## src/rtl/tinyqv_qspi_fetch.sv

```systemverilog
// QSPI continuous-read (XIP) instruction fetch front end for TinyQV.
// Sends quad address + mode byte, waits out dummy cycles, then streams bytes to the CPU.
module tinyqv_qspi_fetch #(
  parameter int ADDR_BITS    = 24,
  parameter int DUMMY_CYCLES = 4
) (
  input  logic                 clk,
  input  logic                 rstn,
  input  logic [ADDR_BITS-2:0] instr_addr,
  input  logic                 instr_fetch_restart,
  input  logic                 instr_fetch_stall,
  output logic                 instr_fetch_started,
  output logic                 instr_fetch_stopped,
  output logic [7:0]           instr_data_in,
  output logic                 instr_ready,
  output logic                 spi_clk_out,
  output logic                 spi_cs_n,
  output logic [3:0]           spi_data_out,
  output logic [3:0]           spi_data_oe,
  input  logic [3:0]           spi_data_in
);

  typedef enum logic [2:0] {S_IDLE, S_ADDR, S_MODE, S_DUMMY, S_DATA, S_CSH} state_t;

  localparam logic [7:0] ADDR_LAST  = 8'(ADDR_BITS/4 - 1);
  localparam logic [7:0] DUMMY_LAST = 8'(DUMMY_CYCLES - 1);

  state_t               state_q, state_d;
  logic [7:0]           cnt_q, cnt_d;
  logic                 ph_q, ph_d;
  logic                 sck_q, sck_d;
  logic                 cs_n_q, cs_n_d;
  logic [3:0]           oe_q, oe_d;
  logic [3:0]           dout_q, dout_d;
  logic [ADDR_BITS-1:0] addr_q, addr_d;
  logic [3:0]           hi_q, hi_d;
  logic                 nib_q, nib_d;
  logic [7:0]           data_q, data_d;
  logic                 started_q, started_d;
  logic                 stopped_q, stopped_d;
  logic                 ready_q, ready_d;
  logic [ADDR_BITS-1:0] start_addr;

  assign start_addr = {instr_addr, 1'b0};

  always_comb begin
    state_d   = state_q;
    cnt_d     = cnt_q;
    ph_d      = ph_q;
    sck_d     = sck_q;
    cs_n_d    = cs_n_q;
    oe_d      = oe_q;
    dout_d    = dout_q;
    addr_d    = addr_q;
    hi_d      = hi_q;
    nib_d     = nib_q;
    data_d    = data_q;
    started_d = 1'b0;
    stopped_d = 1'b0;
    ready_d   = 1'b0;
    case (state_q)
      S_IDLE: begin
        if (instr_fetch_restart) begin
          state_d   = S_ADDR;
          cnt_d     = '0;
          ph_d      = 1'b0;
          sck_d     = 1'b0;
          cs_n_d    = 1'b0;
          oe_d      = 4'hF;
          dout_d    = start_addr[ADDR_BITS-1 -: 4];
          addr_d    = {start_addr[ADDR_BITS-5:0], 4'h0};
          started_d = 1'b1;
        end
      end
      S_CSH: begin
        if (cnt_q == 8'd1) state_d = S_IDLE;
        else               cnt_d   = cnt_q + 8'd1;
      end
      default: begin
        // started_q marks the start cycle, where a still-high restart is not an abort
        if (instr_fetch_restart && !started_q) begin
          state_d   = S_CSH;
          cnt_d     = '0;
          cs_n_d    = 1'b1;
          sck_d     = 1'b0;
          oe_d      = 4'h0;
          nib_d     = 1'b0;
          stopped_d = 1'b1;
        end else begin
          ph_d = ~ph_q;
          // ph_q=0 is a rising slot; a stalled slot keeps SCK low for the full 2-cycle period
          if (!ph_q) begin
            sck_d = !(state_q == S_DATA && instr_fetch_stall);
          end else begin
            sck_d = 1'b0;
            if (sck_q) begin
              case (state_q)
                S_ADDR: begin
                  if (cnt_q == ADDR_LAST) begin
                    state_d = S_MODE;
                    cnt_d   = '0;
                    dout_d  = 4'hA;
                  end else begin
                    cnt_d  = cnt_q + 8'd1;
                    dout_d = addr_q[ADDR_BITS-1 -: 4];
                    addr_d = {addr_q[ADDR_BITS-5:0], 4'h0};
                  end
                end
                S_MODE: begin
                  if (cnt_q == 8'd0) begin
                    cnt_d  = 8'd1;
                    dout_d = 4'h0;
                  end else begin
                    state_d = S_DUMMY;
                    cnt_d   = '0;
                    oe_d    = 4'h0;
                  end
                end
                S_DUMMY: begin
                  if (cnt_q == DUMMY_LAST) begin
                    state_d = S_DATA;
                    cnt_d   = '0;
                    nib_d   = 1'b0;
                  end else begin
                    cnt_d = cnt_q + 8'd1;
                  end
                end
                S_DATA: begin
                  if (!nib_q) begin
                    hi_d  = spi_data_in;
                    nib_d = 1'b1;
                  end else begin
                    data_d  = {hi_q, spi_data_in};
                    nib_d   = 1'b0;
                    ready_d = 1'b1;
                  end
                end
                default: ;
              endcase
            end
          end
        end
      end
    endcase
  end

  always_ff @(posedge clk or negedge rstn) begin
    if (!rstn) begin
      state_q   <= S_IDLE;
      cnt_q     <= '0;
      ph_q      <= 1'b0;
      sck_q     <= 1'b0;
      cs_n_q    <= 1'b1;
      oe_q      <= 4'h0;
      dout_q    <= 4'h0;
      addr_q    <= '0;
      hi_q      <= 4'h0;
      nib_q     <= 1'b0;
      data_q    <= 8'h00;
      started_q <= 1'b0;
      stopped_q <= 1'b0;
      ready_q   <= 1'b0;
    end else begin
      state_q   <= state_d;
      cnt_q     <= cnt_d;
      ph_q      <= ph_d;
      sck_q     <= sck_d;
      cs_n_q    <= cs_n_d;
      oe_q      <= oe_d;
      dout_q    <= dout_d;
      addr_q    <= addr_d;
      hi_q      <= hi_d;
      nib_q     <= nib_d;
      data_q    <= data_d;
      started_q <= started_d;
      stopped_q <= stopped_d;
      ready_q   <= ready_d;
    end
  end

  assign instr_fetch_started = started_q;
  assign instr_fetch_stopped = stopped_q;
  assign instr_data_in       = data_q;
  assign instr_ready         = ready_q;
  assign spi_clk_out         = sck_q;
  assign spi_cs_n            = cs_n_q;
  assign spi_data_out        = dout_q;
  assign spi_data_oe         = oe_q;

endmodule

```

## config.mk

```make
export PLATFORM = asap7
export DESIGN_NAME = tinyqv_qspi_fetch
export DESIGN_NICKNAME = d
export VERILOG_FILES = /design/src/rtl/tinyqv_qspi_fetch.sv
export SDC_FILE = /design/constraint.sdc
export NUM_CORES = 1
export LEC_CHECK = 0
export BUFFER_PORTS_ARGS = -buffer_cell BUFx2_ASAP7_75t_R
export CAP_MARGIN = 20
export CORE_MARGIN = 1.2
export CORE_UTILIZATION = 41
export CORNER = BC
export DETAILED_ROUTE_END_ITERATION = 10
export GPL_ROUTABILITY_DRIVEN = 0
export HOLD_SLACK_MARGIN = 15.0
export PLACE_DENSITY = 0.59
export SYNTH_ARGS = -nofsm -noshare
export SYNTH_HDL_FRONTEND = slang
export SYNTH_SLANG_ARGS = --single-unit
```

## constraint.sdc

```tcl
# times in ps, capacitances in fF
create_clock -name clk -period 306 [get_ports clk]
set_input_delay 61.2 -clock clk [delete_from_list [all_inputs] [get_ports clk]]
set_output_delay 61.2 -clock clk [all_outputs]
set_load 5 [all_outputs]
```

==> results of run 1 <==
-- metrics by stage --
stage          hold WS (ps)  area, µm²  utilization  total power, mW
2_1_floorplan          35.4       46.0            -             1.02
3_3_place_gp           38.5       50.4        0.492             1.08
3_5_place_dp           38.8       50.4        0.492             1.09
4_1_cts                29.3       51.0        0.497             1.19
5_1_grt                27.4       51.0        0.497             1.24
6_report               29.9       51.0        0.497             1.19
-- sequential cells by signal, summed over array words and instances (netlist names) --
register and cells:
addr_q 19, cnt_q 8, instr_data_in 8, hi_q 4
spi_data_out 4, state_q 3, instr_fetch_started 1, instr_fetch_stopped 1
instr_ready 1, nib_q 1, ph_q 1, spi_clk_out 1
spi_cs_n 1, spi_data_oe 1
-- cells in the mapped netlist, drive strengths merged --
| master | number |
|---|---|
| AND5 | 1 |
| AO32 | 7 |
| INV | 37 |
| AND4 | 5 |
| DFFASRHQN | 54 |
| AOI211 | 1 |
| XOR2 | 3 |
| NOR2 | 6 |
| NAND2 | 38 |
| OA22 | 2 |
| BUF | 22 |
| XNOR2 | 1 |
| OR3 | 8 |
| AOI21 | 18 |
| AO221 | 2 |
| OAI21 | 8 |
| OR5 | 3 |
| OR4 | 6 |
| TIEHI | 1 |
| AND2 | 13 |
| AO21 | 17 |
| OA211 | 17 |
| OR2 | 3 |
| OA21 | 19 |
| AND3 | 11 |
-- cells by family after synthesis --
kind of cell	after synthesis	share of synthesized area
compound gates	91	0.230
buf+inv	59	0.0851
flops	54	0.469
xor+xnor	4	0.0150
other cells	1	0.00100
simple gates	94	0.200
-- path summary, 6_finish.rpt --
| path | start | to | slack [ps] | cells past startpoint |
|---|---|---|---|---|
| max | cnt_q[3] | addr_q[19] | 46 | 6 |
| max reg2reg | cnt_q[3] | addr_q[19] | 46 | 6 |
| min reg2reg | addr_q[10] | addr_q[10] | 39 | 1 |
| min in group clk | instr_addr[1] | addr_q[6] | 30 | 2 |
| max in group asynchronous | rstn | addr_q[9] | 205 | 2 |
| min | rstn | spi_data_out[2] | 30 | 1 |
-- power by group through the flow --
stage                     Clock (mW)  Sequential, mW  Combinational, mW
after global routing           0.119           0.474              0.645
after detailed placement           0           0.475              0.613
after CTS                      0.113           0.467              0.614
after floorplan                    0           0.455              0.563
after global placement             0           0.475              0.610
final                          0.110           0.466              0.612
-- critical path: cells and delay by family (launching register included) --
family / cells / cell delay [ps]
buf+inv: 1 / 33
simple gates: 3 / 91
flops: 1 / 65
compound gates: 2 / 54
-- cell type report --
| type | instances | area, µm² | area share |
|---|---|---|---|
| clock buffers | 6 | 0.437 | 0.00858 |
| clock inverters | 1 | 0.0875 | 0.00172 |
| inverters | 37 | 1.68 | 0.0329 |
| multi-input cells | 189 | 19.4 | 0.382 |
| flip-flops and latches | 54 | 20.5 | 0.402 |
| well taps | 74 | 2.16 | 0.0423 |
| tie cells | 54 | 2.36 | 0.0463 |
| repair buffers | 58 | 4.33 | 0.0850 |
-- per-layer routing --
metal  vias to the layer above  GRT usage  share of wire
M1                        1165          -              -
M2                        1675      0.140           0.41
M3                         138      0.123           0.48
M4                          34     0.0156          0.063
M5                           0     0.0203          0.045
M6                           0          0              0
M7                           -          0              0
==> results.py, run 1 <==
metrics = {
    "grt": {
        "grt_pass1_vias": 2897,
        "grt_max_degree": 39,
        "overflow": 0,
        "grt_pass1_wl_um": 1330,
        "grt_usage": 0.0610,
    },
    "route": {
        "vias_per_cell": 6.37,
        "route.m3.wl_um": 382,
        "vias": 3012,
        "wl_per_cell_um": 1.68,
        "wl_m2_um": 325,
        "drcViolationCount": 0,
        "ant_nets": 0,
        "wl_m4_um": 50,
        "wirelength_um": 794,
        "first_iter_violations": 102,
        "drt-pass1-iter-count": 3,
    },
    "outcome": {
        "status": "finished clean",
    },
    "clock_network": {
        "cts_hold_buffers": 0,
        "cts_tree": "done",
        "cts_resized": 0,
        "cts_setup_buffers": 0,
        "h-tree-depth": 2,
        "numCtsBuffers": 5,
        "numClockSinks": 54,
        "clk_latency_ps": 43,
        "clk_path_buf_depth": 2,
        "cts_root_buffer": "BUFx2",
        "clk_pin_slew_ps": 35,
    },
    "logic_synthesis": {
        "synth_cells": 303,
        "synth.area.top_cells": "DFFASRHQNx1 47%, NAND2x1 7.6%, AOI21x1 4.8%",
        "avgSynthCellArea_um2": 0.144,
        "ys_seq_area_frac": 0.469,
        "synth_top_area_frac": 0.469,
        "syn_area_um2": 43.7,
        "yosys.area.top_type": "DFFASRHQNx1",
        "synth_warnings": 1,
        "ys_types": 34,
        "synth-seq-cells": 54,
    },
    "timing": {
        "rsz0062_at_grt": "no",
        "skew_ps": 4.39,
        "worst_pin_slew_ps": 111,
        "fin_setup_tns_ps": 0,
        "finalHoldViolCount": 0,
        "maxSlewHeadroom": 0.653,
        "setup_ws_ps": 45.9,
        "drv_slew": 0,
        "period_share": 0.850,
        "layout_min_cycle_time_ps": 260,
        "max_freq_mhz": 3850,
        "finalSetupViolations": 0,
    },
    "worst_setup_path": {
        "crit_type": "flip-flop to flip-flop",
        "crit_path_max_incr_delay_ps": 65,
        "cp_max_fo": 12,
        "critical_path_required_ps": 335,
        "crit_path_top_delay_cell": "DFFASRHQNx1",
        "crit_path_end_kind": "flip-flop",
        "start_kind": "flip-flop",
        "crit_chain": "AND5x2, AND4x1, OR5x1, AO21x1, BUFx3, AOI21x1",
        "critPathArrivalTime_ps": 289,
    },
    "flow_run": {
        "drv_cap": 0,
    },
    "power": {
        "vdd_ir_drop_max_uv": 6460,
        "pwr-share-clk": 0.093,
        "combinationalPowerShare": 0.515,
        "internal_power_mw": 0.681,
        "power_density_mw_per_mm2": 23300,
        "p_sw_mw": 0.508,
        "swShare": 0.427,
        "leakage_nw": 24.9,
        "seq_power_share": 0.392,
    },
    "final_layout": {
        "finalNetCount": 430,
        "final_cell_mix": "57 x BUFx2, 54 x DFFASRHQNx1, 54 x TIEHIx1",
        "syn_to_final_growth_pct": 16.7,
        "n_antenna_cell": 0,
        "fin_cells": 473,
        "layout_commonest_cell": "BUFx2",
        "drive_above_1_share": 0.321,
        "nFillCells": 577,
    },
    "floorplan": {
        "fp.dieW_um": 12.7,
        "core-area_um2": 102,
        "die_h_um": 12.7,
        "num_io_pins": 52,
        "rows": 37,
        "initial_core_util": 0.426,
        "dieArea_um2": 162,
    },
    "min_path": {
        "hold_class": "input pin to async pin",
    },
    "placement": {
        "port_buffers": 51,
        "dp_hpwl_um": 601,
        "dp.cells": 466,
        "place_ws_ps": 48.8,
    },
}
No activity file was read; power rests on OpenSTA's default activity.
==> inputs of run 2 (changes only) <==
==> constraint.sdc (replaced) <==
# times in ps, capacitances in fF
create_clock -name clk -period 260 [get_ports clk]
set_input_delay 52 -clock clk [delete_from_list [all_inputs] [get_ports clk]]
set_output_delay 52 -clock clk [all_outputs]
set_load 5 [all_outputs]
==> run 2 against run 1 <==
Net effect:
- fmax up 7.6%
- register-to-register slack worse by 28 ps
- power up 22%
- critical path depth unchanged
- global-route usage up 0.087 points
- clock skew up 1.3 ps
- worst hold slack worse by 9.7 ps
- combinational power up 18%
- flip-flop and latch count unchanged
- critical endpoint is now addr_q[12]
- largest cell class unchanged
==> results.py, run 2 (synthesis gave the netlist of run 1 again) <==
metrics = {
    "outcome": {
        "status": "finished clean",
    },
    "clock_network": {
        "cts_setup_buffers": 0,
        "cts_tree": "done",
        "numClockSinks": 54,
        "cts_hold_buffers": 0,
        "h-tree-depth": 2,
        "cts_resized": 0,
        "clk_pin_slew_ps": 36,
        "clk_path_buf_depth": 2,
        "clk_latency_ps": 44,
        "numCtsBuffers": 5,
        "cts_root_buffer": "BUFx2",
    },
    "floorplan": {
        "dieArea_um2": 162,
        "initial_core_util": 0.426,
        "die_h_um": 12.7,
        "rows": 37,
        "core-area_um2": 102,
        "num_io_pins": 52,
        "fp.dieW_um": 12.7,
    },
    "flow_run": {
        "drv_cap": 0,
    },
    "final_layout": {
        "n_antenna_cell": 0,
        "syn_to_final_growth_pct": 18.2,
        "drive_above_1_share": 0.326,
        "finalNetCount": 432,
        "top_register": "addr_q",
        "layout_commonest_cell": "BUFx2",
        "largest_reg_flops": 19,
        "final_cell_mix": "56 x BUFx2, 54 x DFFASRHQNx1, 54 x TIEHIx1",
        "fin_cells": 476,
        "area.sequential_um2": 20.5,
        "multi_input_area_um2": 19.4,
        "nFillCells": 573,
    },
    "worst_setup_path": {
        "crit_path_max_incr_delay_ps": 58,
        "crit_chain": "AND5x2, AND4x1, OR5x1, AOI21x1, OA211x2, AOI21x1",
        "cp_common_cell": "AOI21x1",
        "start_kind": "flip-flop",
        "cp_max_fo": 15,
        "critPathArrivalTime_ps": 270,
        "crit_path_top_delay_cell": "DFFASRHQNx1",
        "crit_path_end_kind": "flip-flop",
        "critical_path_required_ps": 288,
        "crit_type": "flip-flop to flip-flop",
    },
    "grt": {
        "overflow": 0,
        "grt_max_degree": 39,
        "grt_usage": 0.0619,
        "grt_pass1_vias": 2811,
        "grt_pass1_wl_um": 1330,
    },
    "timing": {
        "layout_min_cycle_time_ps": 242,
        "period_share": 0.929,
        "skew_ps": 5.64,
        "finalSetupViolations": 0,
        "worst_pin_slew_ps": 123,
        "max_freq_mhz": 4140,
        "fin_setup_tns_ps": 0,
        "finalHoldViolCount": 0,
        "rsz0062_at_grt": "no",
        "maxSlewHeadroom": 0.615,
        "drv_slew": 0,
    },
    "power": {
        "finalPower_mw": 1.46,
        "leakage_nw": 25.8,
        "power_density_mw_per_mm2": 28200,
        "vdd_ir_drop_max_uv": 7930,
    },
    "route": {
        "ant_nets": 0,
        "vias": 3014,
        "drcViolationCount": 0,
        "wirelength_um": 807,
        "drt-pass1-iter-count": 4,
        "first_iter_violations": 78,
        "vias_per_cell": 6.33,
        "wl_per_cell_um": 1.70,
    },
    "placement": {
        "dp_hpwl_um": 601,
        "dp.cells": 468,
        "port_buffers": 51,
    },
    "min_path": {
        "hold_class": "input pin to flip-flop",
    },
}
run 2: changes by cell type in the layout (fill, tap and decap cells not counted), sizes merged:
| cell | delta |
|---|---|
| BUF | +3 |
run 2: cell type report:
cell class                      count  area share
Tap cell                           74      0.0418
Clock buffer                        7      0.0161
Inverter                           37      0.0325
Clock inverter                      1     0.00141
Sequential cell                    54       0.396
Multi-Input combinational cell    189       0.377
Tie cell                           54      0.0457
Timing Repair Buffer               60      0.0895
run 2: worst paths after layout:
| check | startpoint | end | slack, ps | cells after the start |
|---|---|---|---|---|
| min in group asynchronous | rstn | addr_q[18] | 25 | 1 |
| max reg2reg | cnt_q[5] | addr_q[12] | 18 | 6 |
| max in group asynchronous | rstn | state_q[2] | 164 | 2 |
| min reg2reg | addr_q[10] | addr_q[10] | 39 | 1 |
| max | cnt_q[5] | addr_q[12] | 18 | 6 |
| min | instr_addr[2] | addr_q[7] | 20 | 2 |
run 2: worst max-delay path: cells and delay by family (launching register included):
family           cells  cell delay [ps]
flip-flops           1               58
AND/OR/NAND/NOR      3               94
AO/OA/AOI/OAI        3               72
run 2: power by group:
| group | internal (mW) | switching, mW |
|---|---|---|
| Sequential | 0.449 | 0.101 |
| Clock | 0.0813 | 0.0995 |
| Combinational | 0.323 | 0.402 |
| Total | 0.853 | 0.602 |
run 2: routing by layer:
layer,vias to the layer above,track usage,wire [µm]
M1,1170,-,-
M2,1696,0.150,342
M3,113,0.116,383
M4,35,0.0160,42
M5,0,0.0228,38
M6,0,0,0
M7,-,0,0
run 2: metrics by stage:
stage | area [µm²] | util | setup slack [ps] | hold WS [ps]
5_1_grt | 51.6 | 0.504 | 11.0 | 15.9
3_5_place_dp | 50.7 | 0.495 | 23.4 | 38.8
6_report | 51.6 | 0.504 | 18.3 | 20.2
4_1_cts | 51.6 | 0.504 | 20.7 | 18.6
2_1_floorplan | 46.0 | - | 34.6 | 26.2
3_3_place_gp | 50.7 | 0.495 | 24.2 | 38.5
==> inputs of run 3 (changes only) <==
--- a/config.mk
+++ b/config.mk
@@ -7,13 +7,15 @@
 export LEC_CHECK = 0
 export BUFFER_PORTS_ARGS = -buffer_cell BUFx2_ASAP7_75t_R
 export CAP_MARGIN = 20
+export CELL_PAD_IN_SITES_DETAIL_PLACEMENT = 0
+export CELL_PAD_IN_SITES_GLOBAL_PLACEMENT = 1
 export CORE_MARGIN = 1.2
-export CORE_UTILIZATION = 41
+export CORE_UTILIZATION = 25
 export CORNER = BC
 export DETAILED_ROUTE_END_ITERATION = 10
 export GPL_ROUTABILITY_DRIVEN = 0
 export HOLD_SLACK_MARGIN = 15.0
-export PLACE_DENSITY = 0.59
+export PLACE_DENSITY = 0.48
 export SYNTH_ARGS = -nofsm -noshare
 export SYNTH_HDL_FRONTEND = slang
 export SYNTH_SLANG_ARGS = --single-unit
==> run 3 against run 2 <==
Net effect:
- flip-flop and latch count stayed put
- setup slack better by 2.0 ps
- sequential power fell by 1%
- via count up 1.7%
- design area up 1.2%
- clock skew shrank 2.5 ps
- worst hold slack got worse by 2.5 ps
- non-clock buffer count increased by 3
- critical path type unchanged
- largest cell class unchanged
- largest power group unchanged
==> results.py, run 3 (synthesis gave the netlist of run 1 again) <==
metrics = {
    "outcome": {
        "status": "finished clean",
    },
    "placement": {
        "place_area_um2": 51.6,
        "place_ws_ps": 19.6,
        "dp_hpwl_um": 689,
        "port_buffers": 51,
    },
    "worst_setup_path": {
        "cp_num_cells": 6,
        "crit_path_top_delay_cell": "DFFASRHQNx1",
        "crit_chain": "AND5x2, AND4x1, OR5x1, AOI21x1, OA211x2, AOI21x1",
        "crit_path_max_incr_delay_ps": 55,
        "cp_top_family": "simple AND/OR/NAND/NOR gates",
        "r2r_setup_slack_ps": 20,
        "crit_end": "addr_q[9]",
        "critical_path_required_ps": 293,
        "cp_max_fo": 15,
        "reg2regPathDepth": 6,
        "worst-path-buf-inv": 0,
        "reg2reg_from": "cnt_q[5]",
        "start_kind": "flip-flop",
        "crit_start": "cnt_q[5]",
        "cp_common_cell": "AOI21x1",
        "crit_type": "flip-flop to flip-flop",
        "regToRegEndpoint": "addr_q[9]",
        "crit_path_end_kind": "flip-flop",
        "critPathArrivalTime_ps": 273,
    },
    "floorplan": {
        "core-area_um2": 171,
        "fp.dieW_um": 15.6,
        "initial_core_util": 0.256,
        "die_h_um": 15.6,
        "num_io_pins": 52,
        "rows": 48,
        "dieArea_um2": 244,
    },
    "final_layout": {
        "nFillCells": 858,
        "final_cell_mix": "54 x DFFASRHQNx1, 54 x TIEHIx1, 51 x BUFx2",
        "finalNetCount": 435,
        "largest_reg_flops": 19,
        "syn_to_final_growth_pct": 19.7,
        "final_util": 0.306,
        "drive_above_1_share": 0.329,
        "fin_area_um2": 52.3,
        "top_register": "addr_q",
        "n_antenna_cell": 0,
    },
    "route": {
        "vias_per_cell": 6.13,
        "ant_nets": 0,
        "wirelength_um": 945,
        "drt-pass1-iter-count": 4,
        "drcViolationCount": 0,
        "vias": 3065,
        "wl_per_cell_um": 1.89,
        "first_iter_violations": 132,
    },
    "grt": {
        "use_m3": 0.0872,
        "grt_pass1_vias": 2835,
        "grt_usage": 0.0490,
        "grtUsagem4": 0.0197,
        "overflow": 0,
        "grt_max_degree": 39,
        "m2_usage": 0.120,
        "busiest_layer": "M2",
        "grt_pass1_wl_um": 1510,
    },
    "power": {
        "vdd_ir_drop_max_uv": 5060,
        "leakage_nw": 25.7,
        "power_density_mw_per_mm2": 27700,
    },
    "timing": {
        "period_share": 0.922,
        "max_freq_mhz": 4170,
        "skew_ps": 3.16,
        "fin_setup_tns_ps": 0,
        "maxSlewHeadroom": 0.664,
        "finalSetupViolations": 0,
        "finalHoldViolCount": 0,
        "setup_ws_ps": 20.3,
        "layout_min_cycle_time_ps": 240,
        "worst_pin_slew_ps": 108,
        "rsz0062_at_grt": "no",
        "drv_slew": 0,
    },
    "clock_network": {
        "clk_path_buf_depth": 2,
        "cts_hold_buffers": 0,
        "cts_tree": "done",
        "h-tree-depth": 2,
        "numClockSinks": 54,
        "clk_latency_ps": 46,
        "clk_pin_slew_ps": 23,
        "cts_resized": 0,
        "numCtsBuffers": 5,
        "cts_root_buffer": "BUFx4",
        "cts_setup_buffers": 0,
    },
    "min_path": {
        "hold_class": "input pin to async pin",
    },
    "flow_run": {
        "drv_cap": 0,
    },
}
-- run 3: cell count changes in the layout (fill, tap and decap cells not counted) --
cell    change
BUFx2       -5
BUFx4       +5
BUFx3       +4
BUFx12      -2
BUFx6f      -1
INVx5       +1
-- run 3: worst reg2reg max path: cells and delay by family, from the launching register on --
kind,cells,stage delay [ps]
AOI/OAI and AO/OA,3,75
DFF,1,55
and+or+nand+nor,3,97
-- run 3: metal layers --
layer,wire length (µm),part of all wire,vias to the layer above
M6,0,0,0
M3,415,0.44,149
M4,64,0.068,26
M1,-,-,1175
M2,441,0.47,1715
M5,24,0.025,0
M7,0,0,-
-- run 3: how the worst min path moves through the flow --
stage | startpoint | to | cells after the start
after CTS | spi_data_in[2] | hi_q[2] | 2
final | rstn | addr_q[13] | 1
after global placement | addr_q[18] | addr_q[18] | 1
after detailed placement | addr_q[18] | addr_q[18] | 1
after global routing | spi_data_in[2] | hi_q[2] | 2
after floorplan | rstn | spi_cs_n | 0
-- run 3: power breakdown --
group	switching (mW)	internal, mW	leakage, nW	total, mW
registers	0.0938	0.449	6.33	0.542
clock network	0.106	0.0521	0.511	0.158
logic	0.419	0.329	18.8	0.748
-- run 3: cell type report --
class                   count  area [µm²]  area share
clock buffers               5       0.510     0.00976
clock inverters             2       0.175     0.00335
inverters                  37        1.68      0.0321
multi-input cells         189        19.4       0.372
flip-flops and latches     54        20.5       0.392
well taps                  96        2.80      0.0536
tie cells                  54        2.36      0.0452
repair buffers             63        4.83      0.0923
-- run 3: through the flow --
stage	cells	hold WS, ps	power [mW]
global route	500	15.4	1.51
floorplan	356	26.2	1.20
CTS	500	17.1	1.46
detailed placement	493	38.8	1.30
finish	500	17.7	1.45
global placement	493	38.7	1.31
